File: src/rtl/baccarat_datapath.sv
// Baccarat deal datapath: takes one-hot slot load commands from the game FSM and draws
// cards from a free-running rank generator into six hand registers. It computes both hand
// scores, the third-card draw decisions and the outcome, and flags illegal commands.
//
// Ports:
//   clk, rst_n               clock, asynchronous active-low reset
//   deal_player_card[2:0]    one-hot load of player slot 1/2/3
//   deal_dealer_card[2:0]    one-hot load of dealer slot 1/2/3
//   clear_hands              synchronous clear of all hands and cmd_error (beats loads)
//   pcard1..3, dcard1..3     card ranks, 0 = empty, 1..13 = A..K
//   pscore, dscore           hand scores 0..9 over all loaded cards
//   player_draw, dealer_draw third-card decisions
//   result_valid             hand complete; player_win / dealer_win valid (both low = tie)
//   cmd_error                sticky illegal-command flag
module baccarat_datapath #(
    parameter int unsigned NUM_RANKS = 13
) (
    input  logic       clk,
    input  logic       rst_n,
    input  logic [2:0] deal_player_card,
    input  logic [2:0] deal_dealer_card,
    input  logic       clear_hands,
    output logic [3:0] pcard1,
    output logic [3:0] pcard2,
    output logic [3:0] pcard3,
    output logic [3:0] dcard1,
    output logic [3:0] dcard2,
    output logic [3:0] dcard3,
    output logic [3:0] pscore,
    output logic [3:0] dscore,
    output logic       player_draw,
    output logic       dealer_draw,
    output logic       result_valid,
    output logic       player_win,
    output logic       dealer_win,
    output logic       cmd_error
);

    // Slots 0..2 are player cards 1..3, slots 3..5 are dealer cards 1..3.
    logic [5:0][3:0] card_q, card_d;
    logic [3:0]      gen_q, gen_d;
    logic            err_q, err_d;

    logic [5:0] cmd, empty, prev_empty, bad;
    logic       stage, illegal, natural, dealer_resolved;
    logic [3:0] p_two, d_two;
    logic [4:0] p3;

    function automatic logic [4:0] card_val(input logic [3:0] rank);
        return (rank >= 4'd1 && rank <= 4'd9) ? {1'b0, rank} : 5'd0;
    endfunction

    // Sums never exceed 27, so two subtraction steps cover the modulo.
    function automatic logic [3:0] mod10(input logic [4:0] s);
        logic [4:0] r;
        if (s >= 5'd20)      r = s - 5'd20;
        else if (s >= 5'd10) r = s - 5'd10;
        else                 r = s;
        return r[3:0];
    endfunction

    assign cmd = {deal_dealer_card, deal_player_card};

    always_comb begin
        for (int i = 0; i < 6; i++) empty[i] = (card_q[i] == 4'd0);
    end

    assign prev_empty = {empty[4], empty[3], 1'b0, empty[1], empty[0], 1'b0};
    assign stage      = ~empty[0] & ~empty[1] & ~empty[3] & ~empty[4];
    // Per-slot faults: occupied, predecessor empty, or third card before the two-card stage.
    assign bad        = cmd & (~empty | prev_empty | (6'b100100 & {6{~stage}}));
    assign illegal    = !$onehot(cmd) || (|bad);

    assign gen_d = (gen_q == 4'(NUM_RANKS)) ? 4'd1 : gen_q + 4'd1;

    always_comb begin
        card_d = card_q;
        err_d  = err_q;
        if (clear_hands) begin
            card_d = '0;
            err_d  = 1'b0;
        end else if (cmd != 6'd0) begin
            if (illegal) begin
                err_d = 1'b1;
            end else begin
                for (int i = 0; i < 6; i++) begin
                    if (cmd[i]) card_d[i] = gen_q;
                end
            end
        end
    end

    always_ff @(posedge clk or negedge rst_n) begin
        if (!rst_n) begin
            card_q <= '0;
            gen_q  <= 4'd1;
            err_q  <= 1'b0;
        end else begin
            card_q <= card_d;
            gen_q  <= gen_d;
            err_q  <= err_d;
        end
    end

    assign pscore = mod10(card_val(card_q[0]) + card_val(card_q[1]) + card_val(card_q[2]));
    assign dscore = mod10(card_val(card_q[3]) + card_val(card_q[4]) + card_val(card_q[5]));
    assign p_two  = mod10(card_val(card_q[0]) + card_val(card_q[1]));
    assign d_two  = mod10(card_val(card_q[3]) + card_val(card_q[4]));
    assign p3     = card_val(card_q[2]);

    assign natural     = stage && (p_two >= 4'd8 || d_two >= 4'd8);
    assign player_draw = stage && !natural && (p_two <= 4'd5);

    always_comb begin
        dealer_resolved = 1'b0;
        dealer_draw     = 1'b0;
        if (stage) begin
            if (natural) begin
                dealer_resolved = 1'b1;
            end else if (!player_draw) begin
                dealer_resolved = 1'b1;
                dealer_draw     = (d_two <= 4'd5);
            end else if (!empty[2]) begin
                // Player drew: decision depends on the player's third card value.
                dealer_resolved = 1'b1;
                case (d_two)
                    4'd0, 4'd1, 4'd2: dealer_draw = 1'b1;
                    4'd3:    dealer_draw = (p3 != 5'd8);
                    4'd4:    dealer_draw = (p3 >= 5'd2 && p3 <= 5'd7);
                    4'd5:    dealer_draw = (p3 >= 5'd4 && p3 <= 5'd7);
                    4'd6:    dealer_draw = (p3 >= 5'd6 && p3 <= 5'd7);
                    default: dealer_draw = 1'b0;
                endcase
            end
        end
    end

    assign result_valid = stage && (!player_draw || !empty[2]) && dealer_resolved &&
                          (!dealer_draw || !empty[5]);
    assign player_win   = result_valid && (pscore > dscore);
    assign dealer_win   = result_valid && (dscore > pscore);

    assign pcard1    = card_q[0];
    assign pcard2    = card_q[1];
    assign pcard3    = card_q[2];
    assign dcard1    = card_q[3];
    assign dcard2    = card_q[4];
    assign dcard3    = card_q[5];
    assign cmd_error = err_q;

endmodule

File: config.mk
export PLATFORM = asap7
export DESIGN_NAME = baccarat_datapath
export DESIGN_NICKNAME = d
export VERILOG_FILES = /design/src/rtl/baccarat_datapath.sv
export SDC_FILE = /design/constraint.sdc
export NUM_CORES = 1
export LEC_CHECK = 0
export BUFFER_PORTS_ARGS = -buffer_cell BUFx2_ASAP7_75t_R
export CAP_MARGIN = 20
export CORE_MARGIN = 1
export CORE_UTILIZATION = 30
export CORNER = BC
export DETAILED_ROUTE_END_ITERATION = 12
export PLACE_DENSITY = 0.55
export SLEW_MARGIN = 40
export SYNTH_ARGS = -nofsm -noshare
export SYNTH_HDL_FRONTEND = slang
export SYNTH_SLANG_ARGS = --single-unit
export TNS_END_PERCENT = 50
File: constraint.sdc
# times in ps, capacitances in fF
create_clock -name clk -period 690 [get_ports clk]
set_input_delay 69 -clock clk [delete_from_list [all_inputs] [get_ports clk]]
set_output_delay 69 -clock clk [all_outputs]
set_load 0.5 [all_outputs]
==> summary.md, run 1 <==
| Metric | Value |
|---|---|
| Number of remaining DRC errors | `0` |
| Number of buffers inserted during clock tree synthesis | `5` |
| Unrepaired setup endpoints after global routing | `false` |
| Static Leak | `31.9 nW` |
| Headroom to the max-slew limit | `0.503` |
| Max stage delay cell, worst path | `FAx1_ASAP7_75t_R` |
| Share of the core filled with cells in the final layout | `0.355` |
| Fraction of final layout cells with drive strength greater than 1 | `0.366` |
| H-tree depth | `2` |
| Buffer type at the clock tree root | `BUFx4_ASAP7_75t_R` |
| Placement Rows | `44` |
| Via-to-Cell Ratio | `6.39` |
| Number of diodes added for antenna fixing | `0` |
| Total global routing track utilization | `0.0582` |
| Warnings, synthesis | `1` |
| First-pass GRT wire length | `1480 µm` |
| Post-route fraction of the period consumed by the critical path | `0.961` |
| Number of top-level design ports | `47` |
| Final Hold Viols | `0` |
| Cell type with the highest aggregate area in the netlist | `DFFASRHQNx1_ASAP7_75t_R` |
| CP endpoint kind | `primary output` |
| Clock skew | `about 2.6 ps` |
| Number of global-route vias before repair | `3115` |
| Routability congestion estimate | `0.510` |
| Die boundary height | `14.1 µm` |
| Remaining global-route overflow | `0` |
| Data required time of the critical path | `slightly above 600 ps` |
| Placeable Area | `142 µm²` |
| Clock period minus worst slack | `663 ps` |
| Sum of negative setup slack | `0 ps` |
| Multi-input combinational cell area | `28.6 µm²` |
| Drt first-iter violations | `71` |
| Vias | `3287` |
| Number of max-cap violations | `0` |
| FF-to-FF setup slack | `421 ps` |
| Cell Area, Synth | `43.6 µm²` |
| Clock tree from TritonCTS | `done` |
| Post-Syn Instances | `358` |
| Clock transition time at the flip-flop clock pins of the worst setup and hold paths | `approximately 15 ps` |
| DP HPWL | `758 µm` |
| Number of fill cells in the layout | `between 700 and 800` |
| Storage element area | `11.0 µm²` |
| Status | `complete, no violations` |
| Pin count of the biggest net entering global routing | `30` |
| Critical-path maximum fanout | `7` |
| Post-route ant nets | `0` |
| Fin nets | `443` |
| Prevailing post-synth register cell | `DFFASRHQNx1_ASAP7_75t_R` |
| Most area-consuming cells after synthesis | `DFFASRHQNx1_ASAP7_75t_R, AOI21x1_ASAP7_75t_R, OR2x2_ASAP7_75t_R` |
| Portion of synthesized cell area occupied by the leading cell type | `0.252` |
| Max Clock Freq | `1510 MHz` |
| TritonCTS sink count | `29` |
| Worst-margin pin slew | `159 ps` |
| Share of flip-flops with an asynchronous set or reset after synthesis | `1.00` |
| Worst-path cell chain | `AO21x1, AND2x2, NAND2x1, FAx1, INVx1, FAx1, FAx1, OA211x2, OA211x2, AO21x1, AO211x2, OA211x2, OR3x1, AND3x2, BUFx2` |
| Arrival time at the worst endpoint | `slightly below 600 ps` |
| Area added between synthesis and finish | `15.8%` |
| Routed length per placed instance | `about 1.8 µm` |
| Starting density of the core | `0.306` |
| Commonest cells in the synthesized netlist | `INVx1_ASAP7_75t_R, OR2x2_ASAP7_75t_R, DFFASRHQNx1_ASAP7_75t_R` |
| Syn Area/Cell | `0.122 µm²` |
| Peak per-stage delay on the critical path | `about 100 ps` |
| WL final | `918 µm` |
| Power Total | `0.103 mW` |
| Maximum buffer depth of the clock tree | `2` |
| Final setup fails | `0` |
| Total Die Area | `around 200 µm²` |
| Number of max-slew violations in the final report | `0` |
| Detailed Routing Iterations Pass 1 | `2` |
| Die outline width | `around 14 µm` |
| Most frequent cell after synthesis | `INVx1_ASAP7_75t_R` |
| Worst Hold Class | `flop to flop` |
| FF+latch count, synth | `29` |
| Critical path start-end classification | `flop to primary output` |
| Crit path launch type | `flop` |
| Sequential area share after synthesis | `0.252` |
| Number of input and output port buffers inserted | `46` |
| Clock latency of the later-clocked register in the worst-skew pair | `between 40 and 50 ps` |
| Areal power density over the cells | `2030 mW/mm²` |
| Worst ir drop on vdd | `901 µV` |
| Yosys cell types | `46` |
## cells by family (layout without fill, tap and decap cells)
kind of cell | count (synthesis) | in the layout | synth area share
other cells | 1 | 29 | 0.00100
flops | 29 | 29 | 0.252
buf+inv | 74 | 114 | 0.0922
fa+ha+maj | 13 | 13 | 0.0541
simple gates | 132 | 132 | 0.283
compound gates | 99 | 99 | 0.281
xor+xnor | 10 | 10 | 0.0371
## critical path, delay by kind of cell, from the launching register on
kind | cells | cell delay [ps]
and+or+nand+nor | 4 | 64
buffers and inverters | 2 | 47
AOI/OAI and AO/OA | 6 | 180
adders and majority gates | 3 | 199
DFF | 1 | 60
## cells in the final DEF, fill, tap and decap left out, types with 2 or more instances in the layout
| cell type | count |
|---|---|
| OA21x2_ASAP7_75t_R | 9 |
| AO31x2_ASAP7_75t_R | 2 |
| NAND2x1_ASAP7_75t_R | 25 |
| OR3x1_ASAP7_75t_R | 15 |
| AND2x4_ASAP7_75t_R | 2 |
| AOI211x1_ASAP7_75t_R | 3 |
| OR4x1_ASAP7_75t_R | 10 |
| NOR3x1_ASAP7_75t_R | 3 |
| DFFASRHQNx1_ASAP7_75t_R | 29 |
| INVx2_ASAP7_75t_R | 3 |
| AND4x1_ASAP7_75t_R | 3 |
| AND2x2_ASAP7_75t_R | 13 |
| BUFx3_ASAP7_75t_R | 4 |
| INVx3_ASAP7_75t_R | 3 |
| AO21x1_ASAP7_75t_R | 15 |
| INVx1_ASAP7_75t_R | 52 |
| NOR2x1_ASAP7_75t_R | 10 |
| AOI221x1_ASAP7_75t_R | 3 |
| AOI21x1_ASAP7_75t_R | 25 |
| OAI21x1_ASAP7_75t_R | 16 |
| AO221x1_ASAP7_75t_R | 5 |
| OA211x2_ASAP7_75t_R | 15 |
| TIEHIx1_ASAP7_75t_R | 29 |
| BUFx2_ASAP7_75t_R | 46 |
| MAJx2_ASAP7_75t_R | 4 |
| AND3x1_ASAP7_75t_R | 13 |
| XNOR2x2_ASAP7_75t_R | 4 |
| BUFx4_ASAP7_75t_R | 5 |
| FAx1_ASAP7_75t_R | 9 |
| XOR2x2_ASAP7_75t_R | 5 |
| OR2x2_ASAP7_75t_R | 30 |
## repair_timing
| action | in CTS | in global routing |
|---|---|---|
| gates resized for setup | 0 | 0 |
| setup endpoints to repair | 0 | 2 |
| hold buffers | 0 | 0 |
| setup buffers | 0 | 4 |
## layout make-up
| type | instances | share of cell area |
|---|---|---|
| Clock inverter | 2 | 0.00289 |
| Inverter | 56 | 0.0499 |
| Tie cell | 29 | 0.0251 |
| Tap cell | 88 | 0.0508 |
| Clock buffer | 6 | 0.0147 |
| Sequential cell | 29 | 0.218 |
| Multi-Input combinational cell | 254 | 0.566 |
| Timing Repair Buffer | 50 | 0.0733 |
## flip-flops by register name, summed over array words and instances, names as in the netlist
register	count
dcard1	4
dcard2	4
dcard3	4
gen_q	4
pcard1	4
pcard2	4
pcard3	4
cmd_error	1
## worst paths after layout
path                           start    endpoint  depth (start not counted)
setup / recovery           dcard1[2]  player_win                         15
hold / removal             pcard1[1]   pcard1[1]                          1
setup reg to reg           pcard1[2]   dcard2[3]                          9
hold reg to reg            pcard1[1]   pcard1[1]                          1
max in group asynchronous      rst_n    gen_q[0]                          1
min in group asynchronous      rst_n   dcard2[1]                          1
## through the flow
stage / cell area, µm² / std cells / hold slack, ps / setup WS [ps]
6_report: 50.5 / 514 / 42.3 / 26.9
3_3_place_gp: 49.3 / 502 / 41.3 / 69.4
5_1_grt: 50.5 / 514 / 42.8 / 3.30
4_1_cts: 50.2 / 510 / 42.7 / 13.9
3_5_place_dp: 49.3 / 502 / 42.4 / 60.0
2_1_floorplan: 44.9 / 386 / 40.0 / 125
## routing by layer
| layer | track usage | wire length [µm] |
|---|---|---|
| M7 | 0 | 0 |
| M6 | 0 | 0 |
| M5 | 0.0146 | 20 |
| M4 | 0.0140 | 56 |
| M3 | 0.124 | 473 |
| M2 | 0.129 | 367 |
## report_power, final
| part | switching (mW) | total, mW | internal [mW] |
|---|---|---|---|
| sequential | 0.000350 | 0.0369 | 0.0366 |
| clock | 0.0240 | 0.0525 | 0.0285 |
| combinational | 0.00882 | 0.0134 | 0.00454 |
| total | 0.0332 | 0.103 | 0.0696 |
(Power assumes the default switching activity.)
==> run 2, diff against run 1 <==
--- a/config.mk
+++ b/config.mk
@@ -11,7 +11,8 @@
 export CORE_UTILIZATION = 30
 export CORNER = BC
 export DETAILED_ROUTE_END_ITERATION = 12
-export PLACE_DENSITY = 0.55
+export PLACE_DENSITY = 0.48
+export SETUP_SLACK_MARGIN = 2.0
 export SLEW_MARGIN = 40
 export SYNTH_ARGS = -nofsm -noshare
 export SYNTH_HDL_FRONTEND = slang
==> summary.md, run 2 (synthesis results as in run 1) <==
| Metric | Value |
|---|---|
| Status | `complete, no violations` |
| Number of stages on the worst hold path | `1` |
| M3 usage in global routing | `0.120` |
| Critical-path maximum fanout | `7` |
| TritonCTS sink count | `29` |
| Max Clock Freq | `around 1500 MHz` |
| WL final | `930 µm` |
| Delay-heaviest family, CP | `adder cells` |
| Worst setup slack after placement | `59.0 ps` |
| Routed length per placed instance | `between 1.5 and 2 µm` |
| Area added between synthesis and finish | `15.4%` |
| Share of power burned in the clock network | `0.493` |
| DP HPWL | `775 µm` |
| Number of remaining DRC errors | `0` |
| Sum of negative setup slack | `0 ps` |
| Sequential fraction of design power | `0.372` |
| Number of max-cap violations | `0` |
| Clock skew | `2.64 ps` |
| Total global routing track utilization | `0.0588` |
| Fraction of final layout cells with drive strength greater than 1 | `0.365` |
| Total length of routed M4 wires | `45 µm` |
| Hold path startpoint | `pcard1[1]` |
| Number of top-level design ports | `47` |
| H-tree depth | `2` |
| Fraction of power consumed by combinational cells | `0.135` |
| Final setup fails | `0` |
| Cell depth of the worst setup path | `17` |
| Headroom to the max-slew limit | `0.492` |
| Startpoint of the most critical register-to-register path | `pcard1[2]` |
| Starting density of the core | `0.306` |
| Routability congestion estimate | `~0.51` |
| Worst Hold Class | `flop to flop` |
| Placement Rows | `44` |
| Total buffers and inverters traversed by the critical path | `2` |
| Internal power component | `a little under 0.07 mW` |
| Data required time of the critical path | `621 ps` |
| Layer with the highest usage | `M2` |
| Number of max-slew violations in the final report | `0` |
| Die outline width | `between 10 and 15 µm` |
| Final Hold Viols | `0` |
| Post-route ant nets | `0` |
| M2 routed wirelength after detailed routing | `403 µm` |
| Worst-path cell chain | `AO21x1, AND2x2, NAND2x1, FAx1, FAx1, INVx1, FAx1, XOR2x2, XNOR2x2, OR2x2, OR4x1, OA21x2, AO211x2, OA211x2, OR3x1, AND3x2, BUFx2` |
| Number of global-route vias before repair | `3121` |
| Critical path start-end classification | `flop to primary output` |
| Total Die Area | `198 µm²` |
| Placeable Area | `142 µm²` |
| Number of input and output port buffers inserted | `46` |
| Pin count of the biggest net entering global routing | `30` |
| Drt first-iter violations | `just over 80` |
| Areal power density over the cells | `1970 mW/mm²` |
| Static Leak | `31.6 nW` |
| Clock period minus worst slack | `648 ps` |
| Share of the core filled with cells in the final layout | `0.354` |
| Most frequent cells in the layout | `INVx1_ASAP7_75t_R, BUFx2_ASAP7_75t_R, OR2x2_ASAP7_75t_R` |
| Number of buffers inserted during clock tree synthesis | `5` |
| M3 WL post-DR | `around 460 µm` |
| Most common library cell in the layout ignoring fill and taps | `INVx1_ASAP7_75t_R` |
| Clock tree from TritonCTS | `done` |
| GR Layer Usage M2 | `0.139` |
| Net switching power | `0.0318 mW` |
| Vias | `3221` |
| Unrepaired setup endpoints after global routing | `false` |
| Clock transition time at the flip-flop clock pins of the worst setup and hold paths | `around 15 ps` |
| Worst-margin pin slew | `approximately 160 ps` |
| Clock latency of the later-clocked register in the worst-skew pair | `40 ps` |
| Crit path launch type | `flop` |
| Buffer type at the clock tree root | `BUFx4_ASAP7_75t_R` |
| Arrival time at the worst endpoint | `a little under 600 ps` |
| Worst ir drop on vdd | `1280 µV` |
| Via-to-Cell Ratio | `6.28` |
| Number of diodes added for antenna fixing | `0` |
| Worst Setup SP | `pcard2[3]` |
| Switching part of the total | `0.320` |
| Peak per-stage delay on the critical path | `around 100 ps` |
| Fin nets | `442` |
| Remaining global-route overflow | `0` |
| Most frequent cell on the critical path | `FAx1_ASAP7_75t_R` |
| Maximum buffer depth of the clock tree | `2` |
| Max stage delay cell, worst path | `FAx1_ASAP7_75t_R` |
| Post-route fraction of the period consumed by the critical path | `0.940` |
| Detailed Routing Iterations Pass 1 | `3` |
| Power Total | `0.0993 mW` |
| Die boundary height | `14.1 µm` |
| Worst Reg-to-Reg Cells | `9` |
| PnR worst setup slack | `41.7 ps` |
| First-pass GRT wire length | `1510 µm` |
| Fraction of M4 tracks used by global routing | `0.0142` |
| Count of cells resized by post-cts repair | `0` |
| CP endpoint kind | `primary output` |
## run 2: cell types whose count changed in the layout (fill, tap and decap cells not counted), sizes merged
cell,change
INV,-1
## run 2: power groups by stage
stage          Clock (mW)  Sequential (mW)  Combinational [mW]
3_3_place_gp            0           0.0379              0.0134
2_1_floorplan           0           0.0378             0.00984
5_1_grt            0.0516           0.0369              0.0143
4_1_cts            0.0495           0.0370              0.0134
6_report           0.0490           0.0370              0.0134
3_5_place_dp            0           0.0379              0.0134
## run 2: stage by stage
stage / instances / instance area [µm²] / hold slack, ps
floorplan: 386 / 44.9 / 40.0
global placement: 502 / 49.3 / 41.2
detailed placement: 502 / 49.3 / 41.6
CTS: 510 / 50.1 / 41.9
global route: 513 / 50.4 / 43.2
finish: 513 / 50.4 / 41.7
## run 2: what timing repair did
action | CTS | global route
setup buffers | 0 | 3
endpoints found under the setup margin | 0 | 2
hold buffers | 0 | 0
## run 2: layout make-up
cell class                 instances  area [µm²]
tie                               29        1.27
inverter                          56        2.52
sequential                        29        11.0
fill                             733        92.0
clock inverter                     1      0.0729
tap                               88        2.57
timing repair buffer              49        3.62
clock buffer                       7       0.758
multi-input combinational        254        28.6
## run 2: final timing paths
kind	to	slack [ps]
setup / recovery	player_win	42
hold / removal	pcard1[1]	42
setup reg to reg	dcard2[3]	419
hold reg to reg	pcard1[1]	42
max in group asynchronous	gen_q[0]	605
min in group asynchronous	cmd_error	44
## run 2: routing by layer
layer  share of wire  vias up
M7                 0        -
M4             0.048       24
M2              0.43     1796
M1                 -     1300
M6                 0        0
M5             0.018        0
M3              0.50      101
==> run 3, diff against run 2 <==
--- a/config.mk
+++ b/config.mk
@@ -11,6 +11,7 @@
 export CORE_UTILIZATION = 30
 export CORNER = BC
 export DETAILED_ROUTE_END_ITERATION = 12
+export MAX_ROUTING_LAYER = M5
 export PLACE_DENSITY = 0.48
 export SETUP_SLACK_MARGIN = 2.0
 export SLEW_MARGIN = 40
==> summary.md, run 3 (synthesis results as in run 1) <==
| Metric | Value |
|---|---|
| Number of max-cap violations | `0` |
| Number of diodes added for antenna fixing | `0` |
| DP HPWL | `around 770 µm` |
| Pin count of the biggest net entering global routing | `30` |
| Placement Rows | `44` |
| Static Leak | `31.8 nW` |
| Drt first-iter violations | `66` |
| Number of top-level design ports | `47` |
| Die outline width | `14.1 µm` |
| Clock latency of the later-clocked register in the worst-skew pair | `roughly 40 ps` |
| Routed length per placed instance | `1.81 µm` |
| Number of input and output port buffers inserted | `46` |
| Peak per-stage delay on the critical path | `100 ps` |
| Total buffers and inverters traversed by the critical path | `2` |
| Vias | `3252` |
| Data required time of the critical path | `621 ps` |
| Routability congestion estimate | `~0.56` |
| Power Total | `0.0986 mW` |
| Area added between synthesis and finish | `15.6%` |
| Number of max-slew violations in the final report | `0` |
| Headroom to the max-slew limit | `0.498` |
| Fin nets | `443` |
| Final Hold Viols | `0` |
| Detailed Routing Iterations Pass 1 | `4` |
| Post-route fraction of the period consumed by the critical path | `0.936` |
| Die boundary height | `around 14 µm` |
| Arrival time at the worst endpoint | `~580 ps` |
| First-pass GRT wire length | `1510 µm` |
| Crit path launch type | `flop` |
| CP endpoint kind | `primary output` |
| PnR worst setup slack | `44.3 ps` |
| Worst-margin pin slew | `161 ps` |
| Clock transition time at the flip-flop clock pins of the worst setup and hold paths | `14 ps` |
| H-tree depth | `2` |
| Most frequent cell on the critical path | `FAx1_ASAP7_75t_R` |
| Status | `complete, no violations` |
| Most common library cell in the layout ignoring fill and taps | `INVx1_ASAP7_75t_R` |
| Post-route ant nets | `0` |
| Delay-heaviest family, CP | `adder cells` |
| Most frequent cells in the layout | `INVx1_ASAP7_75t_R, BUFx2_ASAP7_75t_R, OR2x2_ASAP7_75t_R` |
| Remaining global-route overflow | `0` |
| Clock skew | `2.14 ps` |
| Maximum buffer depth of the clock tree | `2` |
| Clock period minus worst slack | `646 ps` |
| Placeable Area | `142 µm²` |
| Final setup fails | `0` |
| Via-to-Cell Ratio | `6.33` |
| Number of hold buffers added after cts | `0` |
| TritonCTS sink count | `29` |
| Unrepaired setup endpoints after global routing | `false` |
| Buffer type at the clock tree root | `BUFx4_ASAP7_75t_R` |
| Critical path start-end classification | `flop to primary output` |
| Total global routing track utilization | `0.0769` |
| Areal power density over the cells | `~2000 mW/mm²` |
| Worst ir drop on vdd | `726 µV` |
| Critical-path maximum fanout | `7` |
| Number of remaining DRC errors | `0` |
| Clock tree from TritonCTS | `done` |
| Fraction of final layout cells with drive strength greater than 1 | `0.366` |
| Number of buffers inserted during clock tree synthesis | `5` |
| Worst setup slack after placement | `roughly 54 ps` |
| Worst-path cell chain | `AO21x1, AND2x2, NAND2x1, FAx1, FAx1, INVx1, FAx1, XOR2x2, XNOR2x2, OR2x2, OR4x1, OA21x2, AO211x2, OA211x2, OR3x1, AND3x2, BUFx2` |
| Number of global-route vias before repair | `3144` |
| Sum of negative setup slack | `0 ps` |
| Starting density of the core | `0.306` |
| Total Die Area | `198 µm²` |
| Number of fill cells in the layout | `751` |
| Max stage delay cell, worst path | `FAx1_ASAP7_75t_R` |
| WL final | `between 900 and 1000 µm` |
| Worst Hold Class | `flop to flop` |
| Max Clock Freq | `about 1500 MHz` |
==> run 3: cell count changes in the layout (fill, tap and decap cells not counted), sizes merged <==
cell  before  now
BUF       56   57
==> run 3: cell type report <==
type                    instances  area, µm²  share of cell area
tie cells                      29       1.27              0.0251
flip-flops and latches         29       11.0               0.218
inverters                      56       2.52              0.0500
clock inverters                 1     0.0729             0.00144
multi-input cells             254       28.6               0.566
repair buffers                 50       3.70              0.0734
well taps                      88       2.57              0.0509
clock buffers                   7      0.758              0.0150
==> run 3: repair_timing <==
item,CTS,global route
setup endpoints to repair,0,2
gates resized for setup,0,0
setup buffers,0,4
==> run 3: power by group <==
group / internal (mW) / switching (mW) / total [mW]
clock: 0.0263 / 0.0220 / 0.0483
sequential: 0.0366 / 0.000352 / 0.0370
combinational: 0.00454 / 0.00878 / 0.0133
total: 0.0675 / 0.0311 / 0.0986
==> run 3: through the flow <==
| step | util | hold slack, ps | cell area [µm²] | instances |
|---|---|---|---|---|
| 3_3_place_gp | 0.346 | 41.2 | 49.3 | 502 |
| 3_5_place_dp | 0.346 | 41.5 | 49.3 | 502 |
| 4_1_cts | 0.352 | 41.9 | 50.1 | 510 |
| 2_1_floorplan | - | 40.0 | 44.9 | 386 |
| 6_report | 0.354 | 41.6 | 50.5 | 514 |
| 5_1_grt | 0.354 | 43.2 | 50.5 | 514 |
==> run 3: path summary, 6_finish.rpt <==
kind | depth (start not counted) | start | slack (ps) | end
setup / recovery | 17 | pcard2[3] | 44 | player_win
hold / removal | 1 | pcard1[1] | 42 | pcard1[1]
setup reg to reg | 9 | pcard1[2] | 420 | dcard2[3]
hold reg to reg | 1 | pcard1[1] | 42 | pcard1[1]
max in group asynchronous | 1 | rst_n | 606 | gen_q[0]
min in group asynchronous | 1 | rst_n | 44 | dcard2[0]
==> run 3: routing by layer <==
layer  part of all wire  GRT usage  wire, µm  vias up
M4                0.058     0.0125        54       26
M1                    -          -         -     1304
M2                 0.43      0.142       401     1800
M5                0.026     0.0152        24        0
M6                    0          -         0        0
M7                    0          -         0        -
M3                 0.48      0.117       450      122
